`src/rtl/if_pkg.sv`:
```
// Shared types and defaults for the instruction-fetch front end.
// Latency: n/a (types and constants only).
// Backpressure: n/a.
package if_pkg;

    // A bubble in IF/ID carries this encoding.
    localparam logic [31:0] NOP_INSTR = 32'h0000_0000;

    // Defaults. IMEM_SIZE_DEF must match the instruction-memory size macro value.
    localparam logic [31:0] RESET_PC_DEF  = 32'h0000_0000;
    localparam int unsigned IMEM_SIZE_DEF = 128;

    typedef enum logic {
        RUN   = 1'b0,
        FAULT = 1'b1
    } fetch_state_t;

endpackage

```
`src/rtl/if_fetch_ctrl_if.sv`:
```
// Bundle of instruction-memory, hazard-control and IF/ID signals around the fetch controller.
// Latency: n/a (wiring only).
// Backpressure: Stall from the hazard unit holds the fetch stage.
interface if_fetch_ctrl_if;

    // Instruction-memory side
    logic [31:0] InstrAddr;
    logic [31:0] Instr;

    // Hazard / control side
    logic        Stall;
    logic        Flush;
    logic        Redirect;
    logic [31:0] RedirectAddr;

    // IF/ID pipeline register
    logic [31:0] IfIdInstr;
    logic [31:0] IfIdPC;
    logic [31:0] IfIdPCPlus4;
    logic        IfIdValid;

    // Status
    logic        Fault;
    logic [31:0] FaultAddr;
    logic [31:0] FetchCount;

    // The fetch controller
    modport master (
        output InstrAddr,
        input  Instr,
        input  Stall,
        input  Flush,
        input  Redirect,
        input  RedirectAddr,
        output IfIdInstr,
        output IfIdPC,
        output IfIdPCPlus4,
        output IfIdValid,
        output Fault,
        output FaultAddr,
        output FetchCount
    );

    // Memory, hazard unit and decode stage around it
    modport slave (
        input  InstrAddr,
        output Instr,
        output Stall,
        output Flush,
        output Redirect,
        output RedirectAddr,
        input  IfIdInstr,
        input  IfIdPC,
        input  IfIdPCPlus4,
        input  IfIdValid,
        input  Fault,
        input  FaultAddr,
        input  FetchCount
    );

endinterface

```
`src/rtl/if_addr_check.sv`:
```
// Fetch-address legality: word aligned and within the instruction memory.
// Latency: combinational.
// Backpressure: none.
module if_addr_check #(
    parameter int unsigned IMEM_SIZE = 128
) (
    input  logic [31:0] pc,
    output logic        legal
);

    // Highest word-aligned address that still fits a full 4-byte read.
    localparam logic [31:0] MAX_PC = 32'(IMEM_SIZE - 4);

    // Full-width unsigned compare, so high addresses can never alias into range.
    assign legal = (pc[1:0] == 2'b00) && (pc <= MAX_PC);

endmodule

```
`src/rtl/if_fetch_ctrl.sv`:
```
// Fetch-stage controller: owns the PC, drives imem address, fills IF/ID, traps illegal fetches.
// Latency: word at PC lands in IF/ID one edge later (imem is combinational, no wait states).
// Backpressure: Stall holds PC and IF/ID; Redirect overrides Stall/Flush; FAULT halts until reset.
module if_fetch_ctrl
    import if_pkg::*;
#(
    parameter logic [31:0] RESET_PC  = RESET_PC_DEF,
    parameter int unsigned IMEM_SIZE = IMEM_SIZE_DEF
) (
    input  logic           clk,
    input  logic           rst_n,
    if_fetch_ctrl_if.master bus
);

    fetch_state_t state_q, state_d;
    logic [31:0]  pc_q, pc_d;
    logic [31:0]  ifid_instr_q, ifid_instr_d;
    logic [31:0]  ifid_pc_q, ifid_pc_d;
    logic [31:0]  ifid_pc4_q, ifid_pc4_d;
    logic         ifid_vld_q, ifid_vld_d;
    logic         fault_q, fault_d;
    logic [31:0]  fault_addr_q, fault_addr_d;
    logic [31:0]  fetch_cnt_q, fetch_cnt_d;

    logic         pc_legal;
    logic [31:0]  pc_plus4;

    assign pc_plus4 = pc_q + 32'd4;

    if_addr_check #(
        .IMEM_SIZE (IMEM_SIZE)
    ) u_addr_check (
        .pc    (pc_q),
        .legal (pc_legal)
    );

    // State and IF/ID registers; reset throws away anything in flight.
    always_ff @(posedge clk or negedge rst_n) begin
        if (!rst_n) begin
            state_q      <= RUN;
            pc_q         <= RESET_PC;
            ifid_instr_q <= NOP_INSTR;
            ifid_pc_q    <= 32'h0;
            ifid_pc4_q   <= 32'h0;
            ifid_vld_q   <= 1'b0;
            fault_q      <= 1'b0;
            fault_addr_q <= 32'h0;
            fetch_cnt_q  <= 32'h0;
        end else begin
            state_q      <= state_d;
            pc_q         <= pc_d;
            ifid_instr_q <= ifid_instr_d;
            ifid_pc_q    <= ifid_pc_d;
            ifid_pc4_q   <= ifid_pc4_d;
            ifid_vld_q   <= ifid_vld_d;
            fault_q      <= fault_d;
            fault_addr_q <= fault_addr_d;
            fetch_cnt_q  <= fetch_cnt_d;
        end
    end

    // Next-state: redirect > stall+flush > stall > flush > fetch > fault trap.
    always_comb begin
        state_d      = state_q;
        pc_d         = pc_q;
        ifid_instr_d = ifid_instr_q;
        ifid_pc_d    = ifid_pc_q;
        ifid_pc4_d   = ifid_pc4_q;
        ifid_vld_d   = ifid_vld_q;
        fault_d      = fault_q;
        fault_addr_d = fault_addr_q;
        fetch_cnt_d  = fetch_cnt_q;

        unique case (state_q)
            RUN: begin
                if (bus.Redirect) begin
                    // Current fetch is wrong-path, so an illegal PC here is not a fault.
                    pc_d         = bus.RedirectAddr;
                    ifid_vld_d   = 1'b0;
                    ifid_instr_d = NOP_INSTR;
                end else if (bus.Stall && bus.Flush) begin
                    ifid_vld_d   = 1'b0;
                    ifid_instr_d = NOP_INSTR;
                end else if (bus.Stall) begin
                    // Hold everything.
                end else if (bus.Flush) begin
                    pc_d         = pc_plus4;
                    ifid_vld_d   = 1'b0;
                    ifid_instr_d = NOP_INSTR;
                end else if (pc_legal) begin
                    pc_d         = pc_plus4;
                    ifid_instr_d = bus.Instr;
                    ifid_pc_d    = pc_q;
                    ifid_pc4_d   = pc_plus4;
                    ifid_vld_d   = 1'b1;
                    fetch_cnt_d  = fetch_cnt_q + 32'd1;
                end else begin
                    state_d      = FAULT;
                    fault_d      = 1'b1;
                    fault_addr_d = pc_q;
                    ifid_vld_d   = 1'b0;
                    ifid_instr_d = NOP_INSTR;
                end
            end
            FAULT: begin
                // Front end is dead until reset; keep IF/ID a bubble.
                ifid_vld_d   = 1'b0;
                ifid_instr_d = NOP_INSTR;
            end
            default: begin
                state_d = RUN;
            end
        endcase
    end

    assign bus.InstrAddr   = pc_q;
    assign bus.IfIdInstr   = ifid_instr_q;
    assign bus.IfIdPC      = ifid_pc_q;
    assign bus.IfIdPCPlus4 = ifid_pc4_q;
    assign bus.IfIdValid   = ifid_vld_q;
    assign bus.Fault       = fault_q;
    assign bus.FaultAddr   = fault_addr_q;
    assign bus.FetchCount  = fetch_cnt_q;

endmodule

```
`src/flat_wrapper.sv`:
```
// flat-port wrapper written by rule: the top's interface ports become plain ports
module if_fetch_ctrl_flat import if_pkg::*;
#(
    parameter logic [31:0] RESET_PC  = RESET_PC_DEF,
    parameter int unsigned IMEM_SIZE = IMEM_SIZE_DEF
)
  (clk, rst_n, bus_InstrAddr, bus_Instr, bus_Stall, bus_Flush, bus_Redirect, bus_RedirectAddr, bus_IfIdInstr, bus_IfIdPC, bus_IfIdPCPlus4, bus_IfIdValid, bus_Fault, bus_FaultAddr, bus_FetchCount);
  if_fetch_ctrl_if bus_i ();
  input  logic clk;
  input  logic rst_n;
  output wire logic [$bits(bus_i.InstrAddr)-1:0] bus_InstrAddr;
  input wire logic [$bits(bus_i.Instr)-1:0] bus_Instr;
  input wire logic [$bits(bus_i.Stall)-1:0] bus_Stall;
  input wire logic [$bits(bus_i.Flush)-1:0] bus_Flush;
  input wire logic [$bits(bus_i.Redirect)-1:0] bus_Redirect;
  input wire logic [$bits(bus_i.RedirectAddr)-1:0] bus_RedirectAddr;
  output wire logic [$bits(bus_i.IfIdInstr)-1:0] bus_IfIdInstr;
  output wire logic [$bits(bus_i.IfIdPC)-1:0] bus_IfIdPC;
  output wire logic [$bits(bus_i.IfIdPCPlus4)-1:0] bus_IfIdPCPlus4;
  output wire logic [$bits(bus_i.IfIdValid)-1:0] bus_IfIdValid;
  output wire logic [$bits(bus_i.Fault)-1:0] bus_Fault;
  output wire logic [$bits(bus_i.FaultAddr)-1:0] bus_FaultAddr;
  output wire logic [$bits(bus_i.FetchCount)-1:0] bus_FetchCount;
  assign bus_InstrAddr = bus_i.InstrAddr;
  assign bus_i.Instr = bus_Instr;
  assign bus_i.Stall = bus_Stall;
  assign bus_i.Flush = bus_Flush;
  assign bus_i.Redirect = bus_Redirect;
  assign bus_i.RedirectAddr = bus_RedirectAddr;
  assign bus_IfIdInstr = bus_i.IfIdInstr;
  assign bus_IfIdPC = bus_i.IfIdPC;
  assign bus_IfIdPCPlus4 = bus_i.IfIdPCPlus4;
  assign bus_IfIdValid = bus_i.IfIdValid;
  assign bus_Fault = bus_i.Fault;
  assign bus_FaultAddr = bus_i.FaultAddr;
  assign bus_FetchCount = bus_i.FetchCount;
  if_fetch_ctrl #(.RESET_PC(RESET_PC), .IMEM_SIZE(IMEM_SIZE)) u_core (.clk(clk), .rst_n(rst_n), .bus(bus_i));
endmodule
```
`config.mk`:
```
export PLATFORM = ihp-sg13g2
export DESIGN_NAME = if_fetch_ctrl_flat
export DESIGN_NICKNAME = d
export VERILOG_FILES = /design/src/rtl/if_pkg.sv /design/src/rtl/if_fetch_ctrl_if.sv /design/src/rtl/if_addr_check.sv /design/src/rtl/if_fetch_ctrl.sv /design/src/flat_wrapper.sv
export SDC_FILE = /design/constraint.sdc
export NUM_CORES = 1
export LEC_CHECK = 0
export BUFFER_PORTS_ARGS = -buffer_cell sg13g2_buf_2
export CORE_UTILIZATION = 40
export CTS_BUF_LIST = sg13g2_buf_4 sg13g2_buf_8 sg13g2_buf_16
export CTS_CLUSTER_DIAMETER = 30
export DETAILED_ROUTE_END_ITERATION = 8
export PLACE_DENSITY_LB_ADDON = 0.3
export SLEW_MARGIN = 10
export SYNTH_ARGS = -nofsm -noshare
export SYNTH_HDL_FRONTEND = slang
export SYNTH_SLANG_ARGS = --single-unit
```
`constraint.sdc`:
```
create_clock -name clk -period 1.6 [get_ports clk]
set_clock_uncertainty 0.2 [all_clocks]
set_input_delay 0.24 -clock clk [delete_from_list [all_inputs] [get_ports clk]]
set_output_delay 0.24 -clock clk [all_outputs]
set_load 0.05 [all_outputs]
```
==> impl_results.html, run 1 <==
<table>
<tr><th>Metric</th><th>Value</th></tr>
<tr><th colspan="2">Power</th></tr>
<tr><td>Total power divided by cell area</td><td>624.7 nW/um^2</td></tr>
<tr><td>Standby leakage power</td><td>1156 nW</td></tr>
<tr><td>Max IR drop VDD</td><td>13300 uV</td></tr>
<tr><th colspan="2">GRT</th></tr>
<tr><td>Total congestion overflow after global routing</td><td>0</td></tr>
<tr><td>Total track usage</td><td>0.08958</td></tr>
<tr><td>Via count of the first global-routing pass</td><td>7507</td></tr>
<tr><td>Pin count of the biggest net entering global routing</td><td>17</td></tr>
<tr><td>Most heavily used metal layer in global routing</td><td>Metal2</td></tr>
<tr><td>Metal3 track demand over resource in global routing</td><td>0.1419</td></tr>
<tr><td>Metal4 Resource Use GR</td><td>0.0005780</td></tr>
<tr><td>Number of antenna violations at the first check in global routing</td><td>0</td></tr>
<tr><td>Global-route wire length before repair</td><td>54.15 mm</td></tr>
<tr><td>Metal2 track demand over resource in global routing</td><td>0.2239</td></tr>
<tr><th colspan="2">Worst setup path</th></tr>
<tr><td>Critical path class</td><td>register to register</td></tr>
<tr><td>Worst Path Max Fanout</td><td>5</td></tr>
<tr><td>Capturing element type of the critical path</td><td>register</td></tr>
<tr><td>Required time reported for the critical path endpoint</td><td>1.63 ns</td></tr>
<tr><td>Arrival time at the worst endpoint</td><td>1.66 ns</td></tr>
<tr><td>Type of origin of the critical path</td><td>register</td></tr>
<tr><th colspan="2">Layout</th></tr>
<tr><td>Multi-input logic area</td><td>5020 um^2</td></tr>
<tr><td>Post-synthesis to final-layout area growth</td><td>47.90%</td></tr>
<tr><td>Nets</td><td>1307</td></tr>
<tr><td>Number of diodes added for antenna fixing</td><td>0</td></tr>
<tr><td>Filler cell count</td><td>1863</td></tr>
<tr><td>Post-layout instance count excluding filler cells</td><td>1243</td></tr>
<tr><td>Register area</td><td>9497 um^2</td></tr>
<tr><td>Layout cell share with drive strength beyond 1</td><td>0.3725</td></tr>
<tr><th colspan="2">Floorplan</th></tr>
<tr><td>Die area</td><td>53050 um^2</td></tr>
<tr><td>Num ports</td><td>263</td></tr>
<tr><td>Tap cell count</td><td>0</td></tr>
<tr><td>Die Wd</td><td>230.3 um</td></tr>
<tr><td>Die extent in y</td><td>230.3 um</td></tr>
<tr><td>Total number of placement rows</td><td>51</td></tr>
<tr><td>Effective utilization at floorplan</td><td>0.4062</td></tr>
<tr><td>Area of the core</td><td>37570 um^2</td></tr>
<tr><th colspan="2">Synth</th></tr>
<tr><td>Synth Cell Area</td><td>15260 um^2</td></tr>
<tr><td>Post-synth net total</td><td>806</td></tr>
<tr><td>Post-synthesis sequential element count</td><td>193</td></tr>
<tr><td>Post-Synthesis Mean Instance Area</td><td>20.70 um^2</td></tr>
<tr><td>Share of synthesized area occupied by flip-flops and latches</td><td>0.6197</td></tr>
<tr><td>Count of unique library cells instantiated by Yosys</td><td>32</td></tr>
<tr><td>Yosys Warn Count</td><td>1</td></tr>
<tr><td>Cells after Synth</td><td>737</td></tr>
<tr><th colspan="2">Clocking</th></tr>
<tr><td>Clock Tree Buf Depth</td><td>3</td></tr>
<tr><td>Number of clock sinks</td><td>193</td></tr>
<tr><td>CTS clk-pin slew, worst paths</td><td>0.03 ns</td></tr>
<tr><td>Clock latency reported for the late side of the worst-skew pair</td><td>0.37 ns</td></tr>
<tr><td>Number of levels the H-tree was split into</td><td>5</td></tr>
<tr><td>Root Driver</td><td>buf_8</td></tr>
<tr><td>Number of buffers added by the clock tree synthesis step</td><td>49</td></tr>
<tr><td>TritonCTS clock tree</td><td>done</td></tr>
<tr><th colspan="2">Routing</th></tr>
<tr><td>Sum of routed wire length over all layers</td><td>37.37 mm</td></tr>
<tr><td>Total vias in the final route</td><td>7267</td></tr>
<tr><td>Post-DR vias/cell</td><td>5.846</td></tr>
<tr><td>Wire length per cell</td><td>30.07 um</td></tr>
<tr><td>1st-pass router iterations</td><td>5</td></tr>
<tr><td>DRC Markers</td><td>0</td></tr>
<tr><td>DR iter-0 viols</td><td>402</td></tr>
<tr><td>Antenna Violating Nets Remaining</td><td>0</td></tr>
<tr><th colspan="2">STA</th></tr>
<tr><td>Shortest clock period the worst path allows after layout</td><td>1.631 ns</td></tr>
<tr><td>Max-fanout violation count</td><td>1</td></tr>
<tr><td>Transition at the pin with the smallest max-transition slack</td><td>0.2417 ns</td></tr>
<tr><td>Final worst path period share</td><td>1.020</td></tr>
<tr><td>Final setup violation count</td><td>13</td></tr>
<tr><td>Minimum setup slack in the final design</td><td>-0.03136 ns</td></tr>
<tr><td>Count of final max-slew check failures</td><td>0</td></tr>
<tr><td>Worst slew margin</td><td>0.9036</td></tr>
<tr><td>Unrepaired setup endpoints after global routing</td><td>yes</td></tr>
<tr><td>Sum Neg Setup Slack</td><td>-0.2417 ns</td></tr>
<tr><td>Maximum clock frequency</td><td>613.0 MHz</td></tr>
<tr><td>Number of hold-slack violations in the final timing report</td><td>0</td></tr>
<tr><th colspan="2">Hold path</th></tr>
<tr><td>Tightest Hold Check Type</td><td>input port to register</td></tr>
<tr><th colspan="2">Flow run</th></tr>
<tr><td>Number of max-cap violations</td><td>0</td></tr>
<tr><th colspan="2">Placed design</th></tr>
<tr><td>Cell Count Post-Placement</td><td>1094</td></tr>
<tr><td>Placed wire-length estimate</td><td>27.75 mm</td></tr>
<tr><td>Post-Place Worst Slack</td><td>-0.1099 ns</td></tr>
<tr><td>RePlAce Congestion</td><td>0.5324</td></tr>
<tr><td>Number of I/O port buffers</td><td>262</td></tr>
<tr><th colspan="2">Status</th></tr>
<tr><td>Violations in the final reports</td><td>max-fanout violations, negative setup slack</td></tr>
<tr><td>Outcome</td><td>complete, but fails checks</td></tr>
</table>
==> path summary, 6_finish.rpt <==
path	start	to	slack, ns	cells past startpoint
setup reg to reg	u_core.bus.InstrAddr[22]	u_core.bus.InstrAddr[25]	-0.03	8
max in group asynchronous	rst_n	u_core.bus.IfIdPC[7]	0.81	3
min in group asynchronous	rst_n	u_core.bus.IfIdInstr[26]	0.07	2
setup / recovery	u_core.bus.InstrAddr[22]	u_core.bus.InstrAddr[25]	-0.03	8
hold reg to reg	u_core.bus.IfIdPCPlus4[25]	u_core.bus.IfIdPCPlus4[25]	0.07	1
hold / removal	bus_Flush	u_core.state_q	0.06	4
==> through the flow <==
step / hold slack [ns] / total power, mW / instance area [um^2] / util
after floorplan: 0.1146 / 8.869 / 15490 / -
after global placement: 0.06282 / 9.528 / 18680 / 0.4972
after detailed placement: 0.06379 / 9.561 / 18690 / 0.4974
after CTS: 0.05235 / 14.14 / 21450 / 0.5709
after global routing: 0.04827 / 14.54 / 22570 / 0.6007
final: 0.06274 / 14.10 / 22570 / 0.6007
==> registers in the layout (all words and copies together) (netlist names), 30 cells and up <==
register,cells
u_core.bus.FaultAddr,32
u_core.bus.FetchCount,32
u_core.bus.IfIdInstr,32
u_core.bus.IfIdPCPlus4,32
u_core.bus.InstrAddr,32
u_core.bus.IfIdPC,30
==> synth_stat cells <==
library cell / number / area share
nor4_1: 5 / 0.0036
buf_4: 17 / 0.016
mux2_1: 39 / 0.046
o21ai_1: 39 / 0.023
or2_2: 1 / 0.00071
and2_1: 24 / 0.014
buf_8: 3 / 0.0046
and4_1: 11 / 0.010
xnor2_1: 29 / 0.028
buf_16: 1 / 0.0030
nand2_1: 35 / 0.017
nor3_1: 13 / 0.0077
inv_1: 42 / 0.015
nand4_1: 14 / 0.010
nand3b_1: 1 / 0.00083
or2_1: 2 / 0.0012
a21oi_2: 1 / 0.00095
buf_1: 28 / 0.013
mux2_2: 1 / 0.0013
xor2_1: 8 / 0.0076
nand2b_1: 3 / 0.0018
nor4_2: 11 / 0.016
a22oi_1: 52 / 0.037
dfrbpq_1: 193 / 0.62
a21o_1: 21 / 0.017
nor2_1: 27 / 0.013
nor2b_1: 55 / 0.033
a221oi_1: 1 / 0.00095
buf_2: 14 / 0.0083
a21oi_1: 15 / 0.0089
nand3_1: 24 / 0.014
and3_1: 7 / 0.0058
==> placed cells by master (no fill, tap or decap) <==
master | Yosys | final
a22oi_1 | 52 | 52
nand2_1 | 35 | 27
buf_4 | 17 | 3
nor2b_2 | 0 | 13
and4_1 | 11 | 11
nand4_1 | 14 | 14
nor2_2 | 0 | 6
dlygate4sd3_1 | 0 | 65
mux2_2 | 1 | 1
buf_1 | 28 | 105
and2_1 | 24 | 24
inv_1 | 42 | 49
a21o_1 | 21 | 20
nor3_1 | 13 | 10
nor4_2 | 11 | 11
buf_16 | 1 | 41
a21oi_1 | 15 | 12
xnor2_1 | 29 | 29
or2_1 | 2 | 2
dfrbpq_2 | 0 | 23
nor4_1 | 5 | 5
nand3_1 | 24 | 24
xor2_1 | 8 | 8
nand2_2 | 0 | 8
or2_2 | 1 | 1
buf_8 | 3 | 62
nor2_1 | 27 | 21
nand2b_1 | 3 | 3
nor3_2 | 0 | 3
a221oi_1 | 1 | 1
nor2b_1 | 55 | 42
nand3b_1 | 1 | 1
buf_2 | 14 | 286
a21oi_2 | 1 | 4
dfrbpq_1 | 193 | 170
o21ai_1 | 39 | 39
mux2_1 | 39 | 39
a21o_2 | 0 | 1
and3_1 | 7 | 7
==> kinds of logic (layout without fill, tap and decap cells) <==
family,Yosys count,in the layout,share of synthesized area
buf+inv,105,611,0.06041
mux,40,40,0.04769
flops,193,193,0.6197
compound gates,129,129,0.08847
xor+xnor,37,37,0.03520
simple gates,233,233,0.1485
==> per-layer routing <==
| layer | vias up | share of wire | wire length (um) |
|---|---|---|---|
| Metal5 | - | 0.00094 | 35 |
| Metal2 | 3411 | 0.53 | 19870 |
| Metal4 | 4 | 0.028 | 1034 |
| Metal1 | 3690 | - | - |
| Metal3 | 162 | 0.44 | 16440 |
==> power breakdown <==
part	internal (mW)	switching, mW
clock	2.98	1.48
combinational	0.777	1.49
sequential	7.16	0.210
==> final cells by class <==
cell class              instances  area share
repair buffers                513      0.2783
flip-flops and latches        193      0.4208
clock inverters                 7    0.001688
clock buffers                  49     0.06665
inverters                      42     0.01013
multi-input cells             439      0.2225
==> worst max-delay path: stages, from the launching register on <==
cell and delay (ns):
dfrbpq_2 0.18, nor4_2 0.18, nand4_1 0.21, buf_4 0.14, or2_2 0.14, a21o_2 0.16, buf_8 0.10, buf_16 0.08
o21ai_1 0.10
==> timing repair <==
item | CTS | global route
setup buffers | 10 | 21
resized for setup | 11 | 101
hold buffers | 65 | 0
pin swaps | 13 | 51
endpoints found under the setup margin | 146 | 181
endpoints found under the hold margin | 65 | 0
No activity file was read; power rests on OpenSTA's default activity.
==> inputs of run 2 (changes only) <==
PLACE_DENSITY_LB_ADDON = default   (was 0.3)
clock period = 1.55 ns   (was 1.6 ns; I/O delays follow)
==> run 2 against run 1 <==
  * The run still ends with max-fanout violations, negative setup slack unresolved
  * Sequential power increased by 3.0%
  * Setup slack got worse by 0.040 ns
  * Total power increased by 3.2%
  * Combinational power increased by 3%
  * Critical path type unchanged
  * Largest power group unchanged
  * Highest routed layer unchanged
==> impl_results.html, run 2 (synthesized netlist as in run 1, its figures left out) <==
<table>
<tr><th>Metric</th><th>Value</th></tr>
<tr><th colspan="2">GRT</th></tr>
<tr><td>Metal4 Resource Use GR</td><td>0.0002477 (-0.0003303)</td></tr>
<tr><td>Total track usage</td><td>0.08914 (-0.0004398)</td></tr>
<tr><td>Global-route wire length before repair</td><td>54.21 mm (+0.11%)</td></tr>
<tr><td>Metal3 track demand over resource in global routing</td><td>0.1453 (+0.003400)</td></tr>
<tr><td>Most heavily used metal layer in global routing</td><td>Metal2</td></tr>
<tr><td>Metal2 track demand over resource in global routing</td><td>0.2179 (-0.005945)</td></tr>
<tr><td>Total congestion overflow after global routing</td><td>0 (unchanged)</td></tr>
<tr><td>Number of antenna violations at the first check in global routing</td><td>0 (unchanged)</td></tr>
<tr><td>Pin count of the biggest net entering global routing</td><td>17 (unchanged)</td></tr>
<tr><td>Via count of the first global-routing pass</td><td>7588 (+1.1%)</td></tr>
<tr><th colspan="2">Power</th></tr>
<tr><td>Net switching power</td><td>3.259 mW (+2.6%)</td></tr>
<tr><td>Standby leakage power</td><td>1163 nW (+0.57%)</td></tr>
<tr><td>Total power divided by cell area</td><td>653.0 nW/um^2 (+4.5%)</td></tr>
<tr><td>Combinational share of power</td><td>0.161 (about the same)</td></tr>
<tr><td>Fraction of power spent switching nets</td><td>0.2240 (-0.001386)</td></tr>
<tr><td>Max IR drop VDD</td><td>11870 uV (-11%)</td></tr>
<tr><td>Fraction of power consumed by sequential logic</td><td>0.522 (about the same)</td></tr>
<tr><td>Clock share of power</td><td>0.317 (about the same)</td></tr>
<tr><td>Internal portion of total power</td><td>11.29 mW (+3.4%)</td></tr>
<tr><th colspan="2">Worst setup path</th></tr>
<tr><td>Terminus of the critical flop-to-flop path</td><td>u_core.bus.InstrAddr[4]</td></tr>
<tr><td>Register-to-register setup slack</td><td>-0.07 ns (-0.04 ns)</td></tr>
<tr><td>Critical path class</td><td>register to register</td></tr>
<tr><td>Capturing element type of the critical path</td><td>register</td></tr>
<tr><td>Required time reported for the critical path endpoint</td><td>1.60 ns (-0.03 ns)</td></tr>
<tr><td>Type of origin of the critical path</td><td>register</td></tr>
<tr><td>Start of the worst register-to-register path</td><td>u_core.bus.InstrAddr[27]</td></tr>
<tr><td>Logic depth of the worst register-to-register path</td><td>8 (unchanged)</td></tr>
<tr><td>Arrival time at the worst endpoint</td><td>1.67 ns (about the same)</td></tr>
<tr><td>Worst Path Max Fanout</td><td>5 (unchanged)</td></tr>
<tr><th colspan="2">Clocking</th></tr>
<tr><td>Number of buffers added by the clock tree synthesis step</td><td>49 (unchanged)</td></tr>
<tr><td>Clock latency reported for the late side of the worst-skew pair</td><td>0.37 ns (about the same)</td></tr>
<tr><td>Clock Tree Buf Depth</td><td>3 (unchanged)</td></tr>
<tr><td>CTS clk-pin slew, worst paths</td><td>0.03 ns (about the same)</td></tr>
<tr><td>TritonCTS clock tree</td><td>done</td></tr>
<tr><td>Number of clock sinks</td><td>193 (unchanged)</td></tr>
<tr><td>Root Driver</td><td>buf_8</td></tr>
<tr><td>Number of levels the H-tree was split into</td><td>5 (unchanged)</td></tr>
<tr><th colspan="2">Floorplan</th></tr>
<tr><td>Num ports</td><td>263 (unchanged)</td></tr>
<tr><td>Die area</td><td>53050 um^2 (unchanged)</td></tr>
<tr><td>Total number of placement rows</td><td>51 (unchanged)</td></tr>
<tr><td>Tap cell count</td><td>0 (unchanged)</td></tr>
<tr><td>Die extent in y</td><td>230.3 um (unchanged)</td></tr>
<tr><td>Effective utilization at floorplan</td><td>0.4062 (unchanged)</td></tr>
<tr><td>Area of the core</td><td>37570 um^2 (unchanged)</td></tr>
<tr><td>Die Wd</td><td>230.3 um (unchanged)</td></tr>
<tr><th colspan="2">Status</th></tr>
<tr><td>Violations in the final reports</td><td>max-fanout violations, negative setup slack</td></tr>
<tr><td>Outcome</td><td>complete, but fails checks</td></tr>
<tr><th colspan="2">Layout</th></tr>
<tr><td>Commonest non-fill, non-tap cell in the layout</td><td>buf_2</td></tr>
<tr><td>Number of diodes added for antenna fixing</td><td>0 (unchanged)</td></tr>
<tr><td>Final core utilization</td><td>0.5933 (-0.007437)</td></tr>
<tr><td>Nets</td><td>1311 (+0.31%)</td></tr>
<tr><td>Layout cell share with drive strength beyond 1</td><td>0.3627 (-0.009796)</td></tr>
<tr><td>Filler cell count</td><td>1882 (+1.0%)</td></tr>
<tr><td>Post-synthesis to final-layout area growth</td><td>46.06%</td></tr>
<tr><td>Commonest non-fill, non-tap cells in the layout</td><td>buf_2, dfrbpq_1, buf_1</td></tr>
<tr><th colspan="2">Hold path</th></tr>
<tr><td>Tightest Hold Check Type</td><td>input port to register</td></tr>
<tr><td>Launch instance of the worst min-delay path</td><td>bus_Stall</td></tr>
<tr><td>Worst hold path depth</td><td>4 (unchanged)</td></tr>
<tr><td>Hold Path End</td><td>u_core.state_q</td></tr>
<tr><th colspan="2">Routing</th></tr>
<tr><td>Metal2 Wirelength</td><td>19.42 mm (-2.3%)</td></tr>
<tr><td>DR iter-0 viols</td><td>313 (-22%)</td></tr>
<tr><td>Routed length on Metal4</td><td>965 um (-6.7%)</td></tr>
<tr><td>Sum of routed wire length over all layers</td><td>36.72 mm (-1.7%)</td></tr>
<tr><td>Metal3 WL post-DR</td><td>16.33 mm (-0.64%)</td></tr>
<tr><td>Wire length per cell</td><td>29.40 um (-2.2%)</td></tr>
<tr><td>Antenna Violating Nets Remaining</td><td>0 (unchanged)</td></tr>
<tr><td>1st-pass router iterations</td><td>4 (-1)</td></tr>
<tr><td>DRC Markers</td><td>0 (unchanged)</td></tr>
<tr><td>Total vias in the final route</td><td>7181 (-1.2%)</td></tr>
<tr><td>Post-DR vias/cell</td><td>5.749 (-1.7%)</td></tr>
<tr><th colspan="2">Placed design</th></tr>
<tr><td>RePlAce Congestion</td><td>0.5295 (-0.54%)</td></tr>
<tr><td>Placed wire-length estimate</td><td>27.59 mm (-0.59%)</td></tr>
<tr><td>Post-Place Worst Slack</td><td>-0.1616 ns (-0.05172 ns)</td></tr>
<tr><td>Number of I/O port buffers</td><td>262 (unchanged)</td></tr>
<tr><th colspan="2">STA</th></tr>
<tr><td>Worst slew margin</td><td>0.9068 (+0.003226)</td></tr>
<tr><td>Minimum setup slack in the final design</td><td>-0.07105 ns (-0.03969 ns)</td></tr>
<tr><td>Final worst path period share</td><td>1.046 (+0.02624)</td></tr>
<tr><td>Shortest clock period the worst path allows after layout</td><td>1.621 ns (-0.01031 ns)</td></tr>
<tr><td>Final setup violation count</td><td>56 (+43)</td></tr>
<tr><td>Unrepaired setup endpoints after global routing</td><td>yes</td></tr>
<tr><td>Count of final max-slew check failures</td><td>0 (unchanged)</td></tr>
<tr><td>Sum Neg Setup Slack</td><td>-1.030 ns (-0.7884 ns)</td></tr>
<tr><td>Number of hold-slack violations in the final timing report</td><td>0 (unchanged)</td></tr>
<tr><td>Maximum clock frequency</td><td>616.9 MHz (+0.64%)</td></tr>
<tr><td>Worst hold-check slack</td><td>0.02445 ns (-0.03829 ns)</td></tr>
<tr><td>Transition at the pin with the smallest max-transition slack</td><td>0.2336 ns (-0.008089 ns)</td></tr>
<tr><td>Max-fanout violation count</td><td>1 (unchanged)</td></tr>
<tr><th colspan="2">Flow run</th></tr>
<tr><td>Number of max-cap violations</td><td>0 (unchanged)</td></tr>
</table>
-- run 2: how the worst max path moves through the flow --
stage	startpoint	to	slack, ns	depth (start not counted)
final	u_core.bus.InstrAddr[27]	u_core.bus.InstrAddr[4]	-0.07	8
after CTS	u_core.bus.InstrAddr[27]	u_core.bus.InstrAddr[4]	-0.05	8
after global routing	u_core.bus.InstrAddr[0]	u_core.bus.InstrAddr[3]	-0.17	8
after detailed placement	u_core.bus.InstrAddr[1]	u_core.bus.IfIdInstr[6]	-0.16	8
after global placement	u_core.bus.InstrAddr[1]	u_core.bus.IfIdInstr[7]	-0.16	8
after floorplan	u_core.bus.InstrAddr[10]	u_core.bus.FetchCount[29]	-0.07	7
-- run 2: stage by stage --
stage	instances	power (mW)	cell area (um^2)
after floorplan	737	9.206	15550
after global placement	1103	9.859	18800
after detailed placement	1103	9.886	18800
after CTS	1231	14.63	21790
after global routing	1249	15.03	22290
final	1249	14.55	22290
-- run 2: cell type report --
class / instances / area [um^2] / share of cell area
flip-flops and latches: 193 / 9506 / 0.4265
clock inverters: 9 / 48.99 / 0.002198
repair buffers: 517 / 6031 / 0.2706
multi-input cells: 439 / 4970 / 0.2230
clock buffers: 49 / 1504 / 0.06749
inverters: 42 / 228.6 / 0.01026
-- run 2: repair_timing --
action                                  CTS  global route
endpoints found under the setup margin  153           179
gates cloned                              0             0
hold endpoints to repair                 69             0
resized for setup                        29            41
hold buffers                             65             0
setup buffers                             5            20
pin swaps                                27            15
-- run 2: per-layer routing --
metal	share of wire	vias to the layer above
Metal1	-	3706
Metal2	0.53	3317
Metal3	0.44	156
Metal4	0.026	2
Metal5	0.00022	-
-- run 2: power groups by stage --
stage,clock [mW],combinational (mW),sequential (mW)
4_1_cts,4.69,2.35,7.59
3_3_place_gp,0,2.22,7.64
6_report,4.62,2.34,7.59
5_1_grt,4.90,2.50,7.62
2_1_floorplan,0,0.796,8.41
3_5_place_dp,0,2.24,7.65
-- run 2: critical path: stages, from the launching register on --
cell	delay, ns
dfrbpq_2	0.18
nor4_2	0.16
nand4_1	0.20
buf_4	0.14
or2_2	0.15
a21o_2	0.19
buf_4	0.11
buf_8	0.08
o21ai_1	0.08
==> inputs of run 3 (changes only) <==
SETUP_SLACK_MARGIN = 0.15   (was default)
==> run 3 against run 2 <==
  * The run still ends with max-fanout violations, negative setup slack unresolved
  * Die area unchanged
  * Register-to-register slack better by 0.05 ns
  * Worst hold slack worse by 0.010 ns
  * Clock power about the same
  * Largest cell class unchanged
  * Largest power group unchanged
==> impl_results.html, run 3 (synthesized netlist as in run 1, its figures left out) <==
<table>
<tr><th>Metric</th><th>Value</th></tr>
<tr><th colspan="2">Clocking</th></tr>
<tr><td>Number of clock sinks</td><td>193 (unchanged)</td></tr>
<tr><td>Number of levels the H-tree was split into</td><td>5 (unchanged)</td></tr>
<tr><td>Root Driver</td><td>buf_8</td></tr>
<tr><td>CTS clk-pin slew, worst paths</td><td>0.03 ns (about the same)</td></tr>
<tr><td>Clock latency reported for the late side of the worst-skew pair</td><td>0.37 ns (about the same)</td></tr>
<tr><td>Clock Tree Buf Depth</td><td>3 (unchanged)</td></tr>
<tr><td>TritonCTS clock tree</td><td>done</td></tr>
<tr><td>Number of buffers added by the clock tree synthesis step</td><td>49 (unchanged)</td></tr>
<tr><th colspan="2">Power</th></tr>
<tr><td>Internal portion of total power</td><td>11.35 mW (+0.53%)</td></tr>
<tr><td>Pwr Total</td><td>14.65 mW (+0.65%)</td></tr>
<tr><td>Net switching power</td><td>3.294 mW (+1.1%)</td></tr>
<tr><td>Standby leakage power</td><td>1159 nW (-0.34%)</td></tr>
<tr><td>Clock share of power</td><td>0.316 (about the same)</td></tr>
<tr><td>Fraction of power consumed by sequential logic</td><td>0.518 (-0.004)</td></tr>
<tr><td>Total power divided by cell area</td><td>649.6 nW/um^2 (-0.53%)</td></tr>
<tr><td>Fraction of power spent switching nets</td><td>0.2249 (+0.0009410)</td></tr>
<tr><td>Max IR drop VDD</td><td>10970 uV (-7.6%)</td></tr>
<tr><td>Combinational share of power</td><td>0.166 (+0.005)</td></tr>
<tr><th colspan="2">Worst setup path</th></tr>
<tr><td>Arrival time at the worst endpoint</td><td>1.60 ns (-0.07 ns)</td></tr>
<tr><td>Critical path class</td><td>register to register</td></tr>
<tr><td>Register-to-register setup slack</td><td>-0.02 ns (+0.05 ns)</td></tr>
<tr><td>Required time reported for the critical path endpoint</td><td>1.59 ns (about the same)</td></tr>
<tr><td>Buffers plus inverters on the worst setup path</td><td>3 (unchanged)</td></tr>
<tr><td>Cell class contributing the biggest share of worst-path delay</td><td>simple AND/OR/NAND/NOR gates</td></tr>
<tr><td>Slowest cell on the critical path</td><td>a21o_2</td></tr>
<tr><td>Logic depth of the worst register-to-register path</td><td>8 (unchanged)</td></tr>
<tr><td>Worst Path Max Fanout</td><td>7 (+2)</td></tr>
<tr><td>Type of origin of the critical path</td><td>register</td></tr>
<tr><td>Crit path largest cell delay</td><td>0.22 ns (+0.02 ns)</td></tr>
<tr><td>Terminus of the critical flop-to-flop path</td><td>u_core.bus.InstrAddr[16]</td></tr>
<tr><td>Capturing element type of the critical path</td><td>register</td></tr>
<tr><td>Start of the worst register-to-register path</td><td>u_core.bus.InstrAddr[11]</td></tr>
<tr><td>Ordered cell list for the critical path</td><td>nor4_2 -&gt; nand4_1 -&gt; buf_4 -&gt; or2_2 -&gt; a21o_2 -&gt; buf_1 -&gt; buf_2 -&gt; o21ai_1</td></tr>
<tr><th colspan="2">Floorplan</th></tr>
<tr><td>Total number of placement rows</td><td>51 (unchanged)</td></tr>
<tr><td>Die extent in y</td><td>230.3 um (unchanged)</td></tr>
<tr><td>Die Wd</td><td>230.3 um (unchanged)</td></tr>
<tr><td>Area of the core</td><td>37570 um^2 (unchanged)</td></tr>
<tr><td>Effective utilization at floorplan</td><td>0.4062 (unchanged)</td></tr>
<tr><td>Die area</td><td>53050 um^2 (unchanged)</td></tr>
<tr><td>Num ports</td><td>263 (unchanged)</td></tr>
<tr><td>Tap cell count</td><td>0 (unchanged)</td></tr>
<tr><th colspan="2">Placed design</th></tr>
<tr><td>Number of I/O port buffers</td><td>262 (unchanged)</td></tr>
<tr><td>Placed standard-cell area</td><td>18770 um^2 (-0.20%)</td></tr>
<tr><td>Post-Place Worst Slack</td><td>-0.07978 ns (+0.08185 ns)</td></tr>
<tr><td>Placed wire-length estimate</td><td>27.56 mm (-0.12%)</td></tr>
<tr><td>Cell Count Post-Placement</td><td>1112 (+0.82%)</td></tr>
<tr><td>RePlAce Congestion</td><td>0.5491 (+3.7%)</td></tr>
<tr><th colspan="2">Layout</th></tr>
<tr><td>Nets</td><td>1324 (+0.99%)</td></tr>
<tr><td>Post-synthesis to final-layout area growth</td><td>47.79%</td></tr>
<tr><td>Area of all placed cells without fillers</td><td>22550 um^2 (+1.2%)</td></tr>
<tr><td>Commonest non-fill, non-tap cell in the layout</td><td>buf_2</td></tr>
<tr><td>Filler cell count</td><td>1837 (-2.4%)</td></tr>
<tr><td>Layout cell share with drive strength beyond 1</td><td>0.3695 (+0.006858)</td></tr>
<tr><td>Multi-input logic area</td><td>4971 um^2 (about the same)</td></tr>
<tr><td>Register area</td><td>9506 um^2 (unchanged)</td></tr>
<tr><td>Number of diodes added for antenna fixing</td><td>0 (unchanged)</td></tr>
<tr><td>Commonest non-fill, non-tap cells in the layout</td><td>buf_2, dfrbpq_1, buf_1</td></tr>
<tr><td>Post-layout instance count excluding filler cells</td><td>1261 (+0.96%)</td></tr>
<tr><td>Final core utilization</td><td>0.6003 (+0.007003)</td></tr>
<tr><th colspan="2">Routing</th></tr>
<tr><td>DRC Markers</td><td>0 (unchanged)</td></tr>
<tr><td>Post-DR vias/cell</td><td>5.664 (-1.5%)</td></tr>
<tr><td>Total vias in the final route</td><td>7142 (-0.54%)</td></tr>
<tr><td>Antenna Violating Nets Remaining</td><td>0 (unchanged)</td></tr>
<tr><td>Wire length per cell</td><td>29.25 um (-0.52%)</td></tr>
<tr><td>1st-pass router iterations</td><td>4 (unchanged)</td></tr>
<tr><td>Sum of routed wire length over all layers</td><td>36.88 mm (+0.44%)</td></tr>
<tr><td>DR iter-0 viols</td><td>398 (+27%)</td></tr>
<tr><th colspan="2">GRT</th></tr>
<tr><td>Global-route wire length before repair</td><td>55.07 mm (+1.6%)</td></tr>
<tr><td>Via count of the first global-routing pass</td><td>7597 (+0.12%)</td></tr>
<tr><td>Number of antenna violations at the first check in global routing</td><td>0 (unchanged)</td></tr>
<tr><td>Pin count of the biggest net entering global routing</td><td>17 (unchanged)</td></tr>
<tr><td>Total track usage</td><td>0.09094 (+0.001796)</td></tr>
<tr><td>Total congestion overflow after global routing</td><td>0 (unchanged)</td></tr>
<tr><th colspan="2">STA</th></tr>
<tr><td>Minimum setup slack in the final design</td><td>-0.01689 ns (+0.05416 ns)</td></tr>
<tr><td>Final setup violation count</td><td>3 (-95%)</td></tr>
<tr><td>Count of final max-slew check failures</td><td>0 (unchanged)</td></tr>
<tr><td>Sum Neg Setup Slack</td><td>-0.03556 ns (+0.9945 ns)</td></tr>
<tr><td>Max-fanout violation count</td><td>1 (unchanged)</td></tr>
<tr><td>Worst hold-check slack</td><td>0.01444 ns (-0.01000 ns)</td></tr>
<tr><td>Transition at the pin with the smallest max-transition slack</td><td>0.2460 ns (+0.01238 ns)</td></tr>
<tr><td>Maximum clock frequency</td><td>638.2 MHz (+3.5%)</td></tr>
<tr><td>Unrepaired setup endpoints after global routing</td><td>yes</td></tr>
<tr><td>Shortest clock period the worst path allows after layout</td><td>1.567 ns (-0.05416 ns)</td></tr>
<tr><td>Final worst path period share</td><td>1.011 (-0.03494)</td></tr>
<tr><td>Number of hold-slack violations in the final timing report</td><td>0 (unchanged)</td></tr>
<tr><td>Worst slew margin</td><td>0.9019 (-0.004935)</td></tr>
<tr><th colspan="2">Hold path</th></tr>
<tr><td>Hold Path End</td><td>u_core.state_q</td></tr>
<tr><td>Launch instance of the worst min-delay path</td><td>bus_Stall</td></tr>
<tr><td>Worst hold path depth</td><td>4 (unchanged)</td></tr>
<tr><td>Tightest Hold Check Type</td><td>input port to register</td></tr>
<tr><th colspan="2">Flow run</th></tr>
<tr><td>Number of max-cap violations</td><td>0 (unchanged)</td></tr>
<tr><th colspan="2">Status</th></tr>
<tr><td>Outcome</td><td>complete, but fails checks</td></tr>
<tr><td>Violations in the final reports</td><td>max-fanout violations, negative setup slack</td></tr>
</table>
## run 3: cell count changes in the layout (fill, tap and decap cells not counted), moves of 2 or more
cell and delta:
buf_4 +4, nor2b_1 +8, nor2b_2 -8, buf_1 +2, nand2_1 -2, dlygate4sd3_1 -2
buf_2 +8, nor2_2 +4, nor2_1 -4, buf_16 +6, nand2_2 +2, buf_8 -5
## run 3: cell type report
type	instances	share of cell area
inverter	42	0.01014
sequential	193	0.4215
clock buffer	49	0.06670
clock inverter	8	0.001931
multi-input combinational	439	0.2205
timing repair buffer	530	0.2793
## run 3: repair_timing
item | 4_1_cts | 5_1_grt
cloned | 0 | 0
endpoints found under the hold margin | 63 | 0
hold buffers | 63 | 0
pin swaps | 36 | 23
resized for setup | 65 | 37
setup buffers | 14 | 15
endpoints found under the setup margin | 189 | 198
## run 3: power groups by stage
stage	sequential, mW	combinational, mW	clock [mW]
floorplan	8.41	0.796	0
global placement	7.64	2.25	0
detailed placement	7.65	2.26	0
CTS	7.59	2.40	4.69
global route	7.63	2.60	4.89
finish	7.59	2.43	4.63
## run 3: how the worst max path moves through the flow
stage          cells past startpoint                        end                     start  slack, ns
4_1_cts                            7   u_core.bus.InstrAddr[30]  u_core.bus.InstrAddr[26]      -0.02
2_1_floorplan                      7  u_core.bus.FetchCount[29]  u_core.bus.InstrAddr[10]      -0.07
5_1_grt                            7   u_core.bus.InstrAddr[30]  u_core.bus.InstrAddr[22]      -0.11
3_3_place_gp                       8  u_core.bus.FetchCount[24]                 bus_Flush      -0.07
6_report                           8   u_core.bus.InstrAddr[16]  u_core.bus.InstrAddr[11]      -0.02
3_5_place_dp                       8  u_core.bus.FetchCount[24]                 bus_Flush      -0.08
## run 3: worst min-delay path, cell delays in order
cell and delay (ns):
buf_2 0.07, buf_2 0.09, nor3_1 0.04, a21o_1 0.11
## run 3: layer usage
metal | routed length, um | vias to the layer above | GRT usage
Metal3 | 16350 | 156 | 0.1444
Metal2 | 19280 | 3265 | 0.2236
Metal1 | - | 3721 | -
Metal5 | 0 | - | 0
Metal4 | 1254 | 0 | 0.003881
